$ cat src/rtl/rand_mask_arbiter.sv
// rand_mask_arbiter: round-robin share of one random_mask_gen between
// several requesters. Each transaction returns one registered one-hot
// digit mask with a one-cycle valid pulse to the served requester.
// Optional exclusion/retry stage enabled by defining RAND_MASK_EXCLUDE_EN.
module rand_mask_arbiter #(
    parameter int unsigned NUM_REQ   = 3,
    parameter int unsigned RETRY_MAX = 15
) (
    input  logic                   clk_in,
    input  logic                   reset_in,
    input  logic [71:0]            masks_in,
    input  logic [NUM_REQ-1:0]     req_in,
    input  logic [4*NUM_REQ-1:0]   range_in,
    input  logic [9*NUM_REQ-1:0]   exclude_in,
    output logic [NUM_REQ-1:0]     grant_out,
    output logic [8:0]             mask_out,
    output logic [NUM_REQ-1:0]     valid_out,
    output logic                   fail_out,
    output logic                   busy_out
);

    localparam int unsigned IDX_W = (NUM_REQ > 1) ? $clog2(NUM_REQ) : 1;

    localparam logic [1:0] S_IDLE    = 2'd0;
    localparam logic [1:0] S_SAMPLE  = 2'd1;
    localparam logic [1:0] S_DELIVER = 2'd2;

    logic [1:0]         state_q, state_n;
    logic [IDX_W-1:0]   ptr_q, ptr_n;
    logic [IDX_W-1:0]   idx_q, idx_n;
    logic [3:0]         rng_q, rng_n;
    logic [NUM_REQ-1:0] grant_n;
    logic [8:0]         mask_n;
    logic [NUM_REQ-1:0] valid_n;
    logic               busy_n;
    logic [8:0]         cand;
    logic               legal;

`ifdef RAND_MASK_EXCLUDE_EN
    logic [8:0]         exc_q, exc_n;
    logic [7:0]         retry_q, retry_n;
    logic               fail_n;
    logic [8:0]         fb_mask;
    logic               fb_found;
`else
    logic               unused_cfg;
    assign unused_cfg = ^{exclude_in, 32'(RETRY_MAX)};
    assign fail_out   = 1'b0;
`endif

    // Candidate mask for the latched range; illegal ranges map to digit 1
    always_comb begin
        cand  = 9'h001;
        legal = 1'b0;
        for (int r = 2; r <= 9; r++) begin
            if (rng_q == 4'(r)) begin
                cand  = masks_in[9*(r-2) +: 9];
                legal = 1'b1;
            end
        end
    end

`ifdef RAND_MASK_EXCLUDE_EN
    // Deterministic fallback: lowest in-range digit not excluded
    always_comb begin
        fb_mask  = 9'h000;
        fb_found = 1'b0;
        for (int k = 0; k < 9; k++) begin
            if (!fb_found && (4'(k) < rng_q) && !exc_q[k]) begin
                fb_mask[k] = 1'b1;
                fb_found   = 1'b1;
            end
        end
    end
`endif

    // Next-state and next-output logic
    always_comb begin
        int unsigned j;
        logic        found;
        state_n = state_q;
        ptr_n   = ptr_q;
        idx_n   = idx_q;
        rng_n   = rng_q;
        grant_n = grant_out;
        mask_n  = mask_out;
        valid_n = valid_out;
        j       = 0;
        found   = 1'b0;
`ifdef RAND_MASK_EXCLUDE_EN
        exc_n   = exc_q;
        retry_n = retry_q;
        fail_n  = fail_out;
`endif
        case (state_q)
            S_IDLE: begin
                for (int unsigned k = 0; k < NUM_REQ; k++) begin
                    j = (32'(ptr_q) + k) % NUM_REQ;
                    if (!found && req_in[j]) begin
                        found   = 1'b1;
                        idx_n   = IDX_W'(j);
                        rng_n   = range_in[4*j +: 4];
                        grant_n = NUM_REQ'(1) << j;
`ifdef RAND_MASK_EXCLUDE_EN
                        exc_n   = exclude_in[9*j +: 9];
`endif
                    end
                end
                if (found) begin
                    state_n = S_SAMPLE;
`ifdef RAND_MASK_EXCLUDE_EN
                    retry_n = 8'd0;
`endif
                end
            end
            S_SAMPLE: begin
`ifdef RAND_MASK_EXCLUDE_EN
                if (legal && ((cand & exc_q) != 9'h000)) begin
                    if (retry_q < 8'(RETRY_MAX)) begin
                        retry_n = retry_q + 8'd1;
                    end else begin
                        mask_n  = fb_mask;
                        fail_n  = !fb_found;
                        valid_n = NUM_REQ'(1) << idx_q;
                        state_n = S_DELIVER;
                    end
                end else begin
                    mask_n  = cand;
                    fail_n  = 1'b0;
                    valid_n = NUM_REQ'(1) << idx_q;
                    state_n = S_DELIVER;
                end
`else
                mask_n  = legal ? cand : 9'h001;
                valid_n = NUM_REQ'(1) << idx_q;
                state_n = S_DELIVER;
`endif
            end
            S_DELIVER: begin
                grant_n = '0;
                mask_n  = 9'h000;
                valid_n = '0;
`ifdef RAND_MASK_EXCLUDE_EN
                fail_n  = 1'b0;
`endif
                ptr_n   = (idx_q == IDX_W'(NUM_REQ - 1)) ? '0 : idx_q + IDX_W'(1);
                state_n = S_IDLE;
            end
            default: begin
                grant_n = '0;
                mask_n  = 9'h000;
                valid_n = '0;
                state_n = S_IDLE;
            end
        endcase
        busy_n = (state_n != S_IDLE);
    end

    // State and registered outputs
    always_ff @(posedge clk_in) begin
        if (reset_in) begin
            state_q   <= S_IDLE;
            ptr_q     <= '0;
            idx_q     <= '0;
            rng_q     <= 4'd0;
            grant_out <= '0;
            mask_out  <= 9'h000;
            valid_out <= '0;
            busy_out  <= 1'b0;
`ifdef RAND_MASK_EXCLUDE_EN
            exc_q     <= 9'h000;
            retry_q   <= 8'd0;
            fail_out  <= 1'b0;
`endif
        end else begin
            state_q   <= state_n;
            ptr_q     <= ptr_n;
            idx_q     <= idx_n;
            rng_q     <= rng_n;
            grant_out <= grant_n;
            mask_out  <= mask_n;
            valid_out <= valid_n;
            busy_out  <= busy_n;
`ifdef RAND_MASK_EXCLUDE_EN
            exc_q     <= exc_n;
            retry_q   <= retry_n;
            fail_out  <= fail_n;
`endif
        end
    end

endmodule

$ cat config.mk
export PLATFORM = ihp-sg13g2
export DESIGN_NAME = rand_mask_arbiter
export DESIGN_NICKNAME = d
export VERILOG_FILES = /design/src/rtl/rand_mask_arbiter.sv
export SDC_FILE = /design/constraint.sdc
export NUM_CORES = 1
export LEC_CHECK = 0
export BUFFER_PORTS_ARGS = -buffer_cell sg13g2_buf_2
export CORE_ASPECT_RATIO = 0.5
export CORE_MARGIN = 20
export CORE_UTILIZATION = 47
export CTS_CLUSTER_SIZE = 7
export DETAILED_ROUTE_END_ITERATION = 8
export PLACE_DENSITY = 0.82
export REMOVE_ABC_BUFFERS = 1
export SLEW_MARGIN = 40
export SYNTH_ARGS = -nofsm -noshare
export SYNTH_HDL_FRONTEND = slang
export SYNTH_SLANG_ARGS = --single-unit
$ cat constraint.sdc
create_clock -name clk_in -period 1.06 [get_ports clk_in]
set_input_delay 0.159 -clock clk_in [delete_from_list [all_inputs] [get_ports clk_in]]
set_output_delay 0.159 -clock clk_in [all_outputs]
set_load 0.02 [all_outputs]
[After elaboration in Yosys (flattened, before gate mapping)]
Cells that the tools add are included.
Operators by class
  $add $sub $neg: 3
  multiply operators: 0
  div/mod/pow operators: 3
  $lt $le $gt $ge: 3
  eq/ne operators: 12
  shifts and indexed selects: 7
  muxes and demuxes: 44
  bitwise operators: 1
  reduce and logical (&&, ||, !) cells: 9
Operators by type and width (count)
  $shiftx A12 B33 Y4: 3
  $lt A32 B3 Y1 const B: 3
  $shl A1 B32 Y3 const A: 3
  $mux W9: 9
  $mod A32 B2 Y32 const B: 2
  $mod A2 B2 Y32 const B: 1
  $pmux W9 S2: 1
  $mux W1: 17
  $eq A4 B3 Y1 const B: 4
  $mux W4: 3
  $pmux W3 S2: 2
  $mux W2: 5
  $mux W3: 3
  $eq A4 B2 Y1 const B: 2
  $eq A4 B4 Y1 const B: 2
  $bmux W1 S2: 3
  $eq A2 B2 Y1 const B: 2
  $ne A4 B4 Y1 const B: 1
  $pmux W2 S2: 1
  $reduce_and A2 Y1: 2
  $add A2 B1 Y3 const B: 1
  $add A2 B2 Y3 const B: 1
  $reduce_bool A3 Y1: 1
  $shl A1 B2 Y3 const A: 1
  7 further kinds: 9
Storage, ports and cells
  register bits after elaboration: 26
  latch bits: 0
  memory bits (writable): 0
  bits in read-only memories: 0
  input bits: 116
  output and inout port bits: 17
  memories kept: 0

[Logic depth before layout (Yosys ltp)]
Gate-level depths: netlist of the first run.
  word-level depth: 16
  gate-level depth with buffers: 7

[Least setup slack after synthesis of the first run]
No wires, ideal clock.
  path type: register -> register
  start: reg rng_q[2]
  end: reg mask_out[0]
  library setup time: 0.138 ns
  arrival: 0.830 ns
  path slack: 0.092 ns
  stages on the path, launching flop included: 8
  path buffers: 2
  cell sequence: dfrbpq_1 buf_16 nor2b_2 buf_8 nand4_1 o21ai_1 nor4_1 nor4_1
On the way
  word-level cells in the longest chain between the ends: 11
RTL lines
  start: declaration: line 31  | logic [3:0] rng_q, rng_n;
  start signal: assignment: line 179  | rng_q <= rng_n;
  $eq A4 B2 Y1: line 56  | if (rng_q == 4'(r)) begin
  $mux W9 or $mux W1 (tied branches) (8 in series): line 56
  $mux W9 (*): line 134  | mask_n = legal ? cand : 9'h001;
  $pmux W9 S2 (*): line 95  | case (state_q)
  end signal: assignment: line 181  | mask_out <= mask_n;
  end: declaration: line 16  | output logic [8:0] mask_out,
Every way passes the cells marked *; elsewhere a longest branch is shown, timed or not.
A chain may end at the register's enable or synchronous reset.

[Worst setup path in the final report of the first run]
  start: reg rng_q[3]
  end: reg mask_out[0]
Same word-level chain as after synthesis.

==> impl_metrics.ini, run 1 <==
[job]
cap_viol_max_count = 0

[timing]
slew_headroom_pct = 90.2
clock.fmax_mhz = 984
finalSetupViolCount = 0
finalMaxSlewViolations = 0
finalClockSkew_ps = 6.06
finalHoldViolations = 0
period_minus_slack_ps = 1020
tightest_slew_ps = 245
drv_fanout = 0
min_period_over_period_pct = 95.9

[die]
die_w_um = 165
initial_core_util_pct = 52.0
die_y_um = 102
core-area_mm2 = 0.00705
ios = 133
num_rows = 15
n_tap_cell = 0
die-area_mm2 = 0.0169

[detailed_routing]
drc_errors = 0
antenna_left = 0
drtIter0Drc = 135
wl_mm = 10.4
vias = 2381
first_pass_iters = 4
wl_per_cell_um = 24.4
vias_per_cell = 5.58

[layout]
final_cell_mix = 110 x buf_2, 31 x buf_1, 28 x a21oi_1, 27 x nor2_1
mostFrequentLayoutCell = buf_2
final_util_pct = 72.4
drive_above_1_share_pct = 32.6
n_antenna_cell = 0
fillers = 347
nets = 543
postLayoutCellArea_mm2 = 0.00510
syn2layout_area_growth_pct = 39.0

[power]
power_density_mw_per_mm2 = 525
p_clk_share_pct = 14.8
pwr-share-comb_pct = 29.8
p_seq_share_pct = 55.4
p_leak_nw = 154
switchingPower_uw = 666
swShare_pct = 24.9
p_total_mw = 2.68
irDropWorstVdd_mv = 19.3
p_int_mw = 2.01

[min_path]
hold_path_class = in2reg

[clock_tree]
htree_num_levels = 2
worstSkewPairLatency_ps = 190
clockBufferDepth = 2
cts_tree = built
path_clk_slew_ps = 50
cts_buffers = 5
cts.sinks = 26
cts_root_buf = buf_4

[critical_path]
cp_max_fo = 6
critPathCaptureType = flop
startpoint_type = flop
cp.required_ps = 1110
arrival_ps = 1070
worstSetupPathType = reg2reg

[logic_synthesis]
syn_area_mm2 = 0.00367
yosysSeqAreaShare_pct = 34.7
postSynthAreaPerCell_um2 = 13.8
ys_ff_latch = 26
yosys.area_share.simple_pct = 24.3
netlist_instances = 265
synth_top_area_share_pct = 34.7
yosysTopAreaCell = dfrbpq_1
synth_xor_area_share_pct = 0.396
synth_cell_types = 34
synth-compound-area-share_pct = 21.5
muxShareOfSynthArea_pct = 8.56
synth_comb_area_leader = simple AND/OR/NAND/NOR gates
synth_warnings = 1
yosys-top-cells-area = dfrbpq_1 35%, a21oi_1 6.9%, a22oi_1 6.2%, o21ai_1 6.2%, nor2_1 5.5%

[place]
placed_cell_area_mm2 = 0.00488
place.gp.congestion = 0.607
dp_hpwl_mm = 8.75
io_buffer_count = 104

[global_routing]
grt_max_degree = 9
grt_usage_pct = 8.09
grt_pass1_wl_mm = 15.5
grt_overflow_total = 0
antenna_found_initial = 0
grt_pass1_vias = 2368

[run_status]
outcome = finished clean
-- power by group through the flow --
stage	combinational [mW]	clock [mW]	sequential [mW]
after floorplan	0.346	0	1.56
after global placement	0.724	0	1.49
after detailed placement	0.747	0	1.50
after CTS	0.758	0.406	1.48
after global routing	0.871	0.441	1.49
final	0.799	0.397	1.48
-- stage by stage --
stage / setup slack, ps / instances / setup TNS (ps) / hold slack [ps]
2_1_floorplan: -128 / 273 / -528 / 212
3_3_place_gp: 46.1 / 413 / 0 / 286
3_5_place_dp: -26.6 / 413 / -47.2 / 294
4_1_cts: 15.7 / 422 / 0 / 191
5_1_grt: -29.5 / 427 / -29.5 / 186
6_report: 44.0 / 427 / 0 / 199
-- per-layer routing --
metal / GRT usage, % / wire length, µm / share of wire [%] / up-vias
Metal5: 0 / 0 / 0 / -
Metal4: 0 / 646 / 6.2 / 0
Metal3: 12.0 / 4100 / 39 / 86
Metal2: 21.4 / 5690 / 54 / 1055
Metal1: - / - / - / 1240
-- area by class of cell --
| type | instances | area, µm² | area share, % |
|---|---|---|---|
| sequential | 26 | 1280 | 25.2 |
| tie | 27 | 196 | 3.84 |
| timing repair buffer | 147 | 1350 | 26.4 |
| multi-input combinational | 195 | 2050 | 40.3 |
| clock buffer | 5 | 72.6 | 1.42 |
| clock inverter | 2 | 10.9 | 0.213 |
| inverter | 25 | 138 | 2.70 |
-- critical path, cell delays in order, from the launching register on --
cell	delay (ps)
dfrbpq_2	210
buf_4	100
nor2b_2	100
nand4_1	150
o21ai_1	100
nor4_2	80
nor4_2	140
-- path summary, 6_finish.rpt --
path | startpoint | endpoint | slack, ps | cells after the start
hold reg to reg | valid_out[2] | valid_out[2] | 310 | 2
setup reg to reg | rng_q[3] | mask_out[0] | 40 | 6
setup / recovery | rng_q[3] | mask_out[0] | 40 | 6
hold / removal | reset_in | rng_q[1] | 200 | 3
-- timing repair --
item                                    in CTS  in global routing
pin swaps                                    0                  3
gates cloned                                 0                  0
setup buffers                                2                  5
endpoints found under the setup margin       6                 15
resized for setup                            3                 14
hold buffers                                 0                  0
-- registers in the layout (all words and copies together), names as in the netlist --
name       cells
mask_out       9
rng_q          4
grant_out      3
valid_out      3
idx_q          2
ptr_q          2
state_q        2
busy_out       1
-- synth_stat cells --
cell	instances
a21o_1	4
a21oi_1	28
a221oi_1	2
a22oi_1	21
and2_1	6
buf_1	5
buf_16	1
buf_2	5
buf_4	4
buf_8	2
dfrbpq_1	26
inv_1	24
inv_2	1
mux2_1	11
mux4_1	3
nand2_1	11
nand2_2	1
nand2b_1	6
nand2b_2	1
nand3_1	8
nand3b_1	1
nand4_1	2
nor2_1	28
nor2b_1	14
nor2b_2	1
nor3_1	10
nor3_2	3
nor4_1	5
o21ai_1	25
or2_1	1
or3_1	2
tiehi	1
tielo	1
xnor2_1	1
-- cell families after synthesis --
family | count (synthesis)
mux | 14
simple gates | 100
flops | 26
other cells | 2
xor+xnor | 1
compound gates | 80
buf+inv | 42
(Power assumes the default switching activity.)
==> inputs of run 2 (changes only) <==
- CELL_PAD_IN_SITES_DETAIL_PLACEMENT: not set -> 1
- CELL_PAD_IN_SITES_GLOBAL_PLACEMENT: not set -> 1
- CORE_UTILIZATION: 47 -> 33
- PLACE_DENSITY: 0.82 -> 0.8
==> run 2 against run 1 <==
Register-to-register slack better by 30 ps. Sequential share of layout area is 0.23 points lower. Critical path type unchanged. Highest routed layer unchanged. Critical path depth stayed put. Largest cell class unchanged. Power is 8.2% higher. Wire length is 12% higher. Global-route usage is 1.0 points lower. Non-clock buffer count stayed put. Maximum frequency is 2.7% higher. Clock power is 53% higher. Sequential power hardly changed. Critical endpoint is now mask_out[7].
==> impl_metrics.ini, run 2 (synthesis results as in run 1) <==
[layout]
final_cell_mix = 113 x buf_2, 29 x buf_1, 28 x a21oi_1, 27 x nor2_1
regMostFlops = mask_out
stdcell_count = 427
n_antenna_cell = 0
drive_above_1_share_pct = 33.3
reg.largest.list = mask_out (9), rng_q (4)
largest_register_ffs = 9
nets = 543
mostFrequentLayoutCell = buf_2
syn2layout_area_growth_pct = 40.3

[critical_path]
path_buf_inv = 1
cp.required_ps = 1080
worstSetupPathType = reg2reg
path_delay_family = multiplexers
arrival_ps = 1010
cp_max_fo = 5
worstPathCellList = buf_1 -> mux4_1 -> nand2_1 -> o21ai_1 -> nor2_1 -> nor3_1
startpoint_type = flop
cp_slowest_stage_delay_ps = 260
critPathCaptureType = flop
slowest_stage = mux4_1

[die]
ios = 133
n_tap_cell = 0
num_rows = 19
initial_core_util_pct = 34.3
core-area_mm2 = 0.0107
die-area_mm2 = 0.0217
die_y_um = 115
die_w_um = 189

[min_path]
hold_path_class = in2reg

[detailed_routing]
drtIter0Drc = 117
vias = 2334
antenna_left = 0
vias_per_cell = 5.47
wl_mm = 11.6
wl_metal4_um = 191
wl_per_cell_um = 27.3
first_pass_iters = 4
drc_errors = 0
wl_metal2_mm = 6.89
route.metal3.wl_mm = 4.56

[power]
irDropWorstVdd_mv = 4.30
power_density_mw_per_mm2 = 563
p_leak_nw = 327
p_clk_share_pct = 20.9
p_int_mw = 2.19
swShare_pct = 24.5
p_seq_share_pct = 51.6
switchingPower_uw = 710
p_total_mw = 2.90
pwr-share-comb_pct = 27.5

[clock_tree]
worstSkewPairLatency_ps = 140
cts_buffers = 5
cts_root_buf = buf_8
ctsHoldBuffers = 0
htree_num_levels = 2
path_clk_slew_ps = 30
cts.sinks = 26
clockBufferDepth = 2
cts_tree = built

[timing]
finalSetupViolCount = 0
drv_fanout = 0
period_minus_slack_ps = 989
finalHoldViolations = 0
min_period_over_period_pct = 93.3
clock.fmax_mhz = 1010
slew_headroom_pct = 90.9
tightest_slew_ps = 229
finalClockSkew_ps = 1.15
finalMaxSlewViolations = 0

[global_routing]
grt_overflow_total = 0
antenna_found_initial = 0
grt_pass1_wl_mm = 17.1
grt_usage_pct = 7.07
grt_pass1_vias = 2493
grt_max_degree = 9

[job]
cap_viol_max_count = 0

[run_status]
outcome = finished clean

[place]
place.gp.congestion = 0.557
dp_hpwl_mm = 9.95
io_buffer_count = 104
dp_cells = 416
==> run 2: cell count changes in the layout (fill, tap and decap cells not counted) <==
cell / previous run / this run
buf_4: 7 / 1
buf_8: 4 / 9
buf_2: 110 / 113
buf_1: 31 / 29
nand2_1: 11 / 10
nand2_2: 1 / 2
==> run 2: what timing repair did <==
action	4_1_cts	5_1_grt
endpoints found under the hold margin	0	0
gates cloned	0	0
setup buffers	0	4
resized for setup	4	13
setup endpoints to repair	8	14
pin swaps	0	3
==> run 2: final timing paths <==
kind	endpoint	startpoint	cells after the start	slack [ps]
worst min register to register	valid_out[2]	valid_out[2]	2	300
worst max-delay path	mask_out[7]	rng_q[2]	6	70
worst min-delay path	rng_q[0]	reset_in	3	250
worst max register to register	mask_out[7]	rng_q[2]	6	70
==> run 2: through the flow <==
stage               util, %  area, µm²  TNS [ps]  setup slack [ps]  hold slack [ps]
finish                 48.2       5150         0              71.2              251
global placement       46.1       4920         0              6.34              288
global route           48.2       5150     -16.2             -9.47              257
floorplan                 -       3620      -528              -128              212
detailed placement     46.1       4920      -176             -66.7              296
CTS                    47.4       5060         0              15.3              249
==> run 2: power groups by stage <==
stage               clock, mW  sequential, mW  combinational (mW)
floorplan                   0            1.56               0.346
global placement            0            1.50               0.749
detailed placement          0            1.50               0.776
CTS                     0.623            1.50               0.781
global route            0.661            1.50               0.876
finish                  0.607            1.50               0.796
==> run 2: worst min-delay path: cells and delay by family <==
family | cells | cell delay, ps
AO/OA/AOI/OAI | 1 | 80
buffers and inverters | 1 | 70
AND/OR/NAND/NOR | 1 | 40
==> run 2: area by class of cell <==
class	count	area [µm²]
sequential	26	1280
timing repair buffer	147	1340
fill	829	5540
inverter	25	138
clock inverter	2	10.9
multi-input combinational	195	2060
clock buffer	5	118
tie	27	196
==> run 2: per-layer routing <==
| metal | GRT usage [%] | part of all wire [%] | vias to the layer above |
|---|---|---|---|
| Metal5 | 0 | 0 | - |
| Metal4 | 0 | 1.6 | 0 |
| Metal3 | 9.67 | 39 | 39 |
| Metal2 | 20.3 | 59 | 1051 |
| Metal1 | - | - | 1244 |
==> inputs of run 3 (changes only) <==
- PLACE_DENSITY: 0.8 -> 0.82
==> run 3 against run 2 <==
Clock power fell by 1%. Wire length fell by 1.7%. Non-clock buffer count fell by 2. Setup slack got worse by 17 ps. Critical path type unchanged. Largest power group unchanged. Highest routed layer unchanged.
==> impl_metrics.ini, run 3 (synthesis results as in run 1) <==
[run_status]
outcome = finished clean

[detailed_routing]
wl_per_cell_um = 26.9
drc_errors = 0
vias = 2331
antenna_left = 0
vias_per_cell = 5.48
drtIter0Drc = 145
wl_mm = 11.4
first_pass_iters = 4

[timing]
rsz0062_at_grt = true
slew_headroom_pct = 89.8
finalSetupViolCount = 0
drv_fanout = 0
period_minus_slack_ps = 1010
min_period_over_period_pct = 94.9
finalHoldViolations = 0
clock.fmax_mhz = 995
final.setup.tns_ps = 0
finalClockSkew_ps = 3.15
tightest_slew_ps = 256
finalMaxSlewViolations = 0

[min_path]
hold_path_class = in2reg
min_path_cells = 3
hold_end = rng_q[1]
hp-start = reset_in

[power]
p_leak_nw = 326
swShare_pct = 24.5
p_seq_share_pct = 51.6
pwr-share-comb_pct = 27.6
p_total_mw = 2.89
p_int_mw = 2.18
irDropWorstVdd_mv = 6.51
power_density_mw_per_mm2 = 565
switchingPower_uw = 708
p_clk_share_pct = 20.8

[die]
die-area_mm2 = 0.0217
ios = 133
die_w_um = 189
n_tap_cell = 0
num_rows = 19
initial_core_util_pct = 34.3
core-area_mm2 = 0.0107
die_y_um = 115

[clock_tree]
clockBufferDepth = 2
worstSkewPairLatency_ps = 140
cts_root_buf = buf_8
htree_num_levels = 2
cts.sinks = 26
ctsHoldBuffers = 0
cts_tree = built
cts_buffers = 5
path_clk_slew_ps = 30

[layout]
reg.largest.list = mask_out (9), rng_q (4)
postLayoutCellArea_mm2 = 0.00511
mostFrequentLayoutCell = buf_2
final_cell_mix = 115 x buf_2, 27 x nor2_1, 27 x a21oi_1, 26 x tiehi, 26 x buf_1
nets = 541
multi_input_area_mm2 = 0.00206
syn2layout_area_growth_pct = 39.3
largest_register_ffs = 9
regArea_mm2 = 0.00128
regMostFlops = mask_out
n_antenna_cell = 0
final_util_pct = 47.8
drive_above_1_share_pct = 33.9
fillers = 823

[critical_path]
cp.required_ps = 1070
startpoint_type = flop
cp_max_fo = 6
arrival_ps = 1020
r2r_cells = 6
worstSetupPathType = reg2reg
rr_startpoint = ptr_q[0]
r2r-end = rng_q[3]
rrSetupSlack_ps = 50
critPathCaptureType = flop

[global_routing]
grt_pass1_vias = 2514
grt_pass1_wl_mm = 17.1
grt_overflow_total = 0
grt_max_degree = 9
antenna_found_initial = 0
grt_usage_pct = 6.93

[place]
io_buffer_count = 104
placed_cell_area_mm2 = 0.00488
place.gp.congestion = 0.545
dp_hpwl_mm = 9.83

[job]
cap_viol_max_count = 0
-- run 3: worst max-delay path, stage by stage (launching register included) --
cell and delay [ps]:
dfrbpq_2 220, and2_1 110, a22oi_1 70, o21ai_1 100
buf_1 120, mux2_1 160, o21ai_1 90
-- run 3: area by class of cell --
cell class	instances	share of cell area (%)
clock inverter	2	0.213
inverter	25	2.73
multi-input combinational	195	40.2
tie	27	3.83
timing repair buffer	145	25.6
clock buffer	5	2.31
sequential	26	25.1
-- run 3: stage by stage --
stage	hold WS, ps	setup WS [ps]	std cells
final	260	54.5	425
after CTS	258	1.64	421
after global placement	285	27.9	413
after detailed placement	293	4.57	413
after floorplan	212	-128	273
after global routing	276	-11.2	425
-- run 3: timing repair --
item | CTS | global route
setup buffers | 1 | 4
endpoints found under the setup margin | 5 | 15
pin swaps | 0 | 6
resized for setup | 1 | 18
hold endpoints to repair | 0 | 0
-- run 3: power by group through the flow --
stage	clock network, mW	registers [mW]	logic, mW
after CTS	0.610	1.49	0.775
after detailed placement	0	1.50	0.767
after global routing	0.645	1.50	0.872
final	0.599	1.49	0.798
after floorplan	0	1.56	0.346
after global placement	0	1.49	0.733
-- run 3: layer usage --
metal / vias up / GRT usage (%) / part of all wire (%) / routed length (µm)
Metal2: 1061 / 20.0 / 61 / 7040
Metal5: - / 0 / 0 / 0
Metal1: 1242 / - / - / -
Metal3: 28 / 9.40 / 37 / 4260
Metal4: 0 / 0 / 1.3 / 148
-- run 3: how the worst max path moves through the flow --
stage,startpoint,endpoint,slack [ps],cells past startpoint
6_report,ptr_q[0],rng_q[3],50,6
5_1_grt,ptr_q[1],rng_q[0],-10,6
4_1_cts,rng_q[1],mask_out[0],2,6
3_5_place_dp,req_in[2],rng_q[0],5,7
3_3_place_gp,rng_q[2],mask_out[6],30,6
2_1_floorplan,rng_q[2],mask_out[0],-130,5
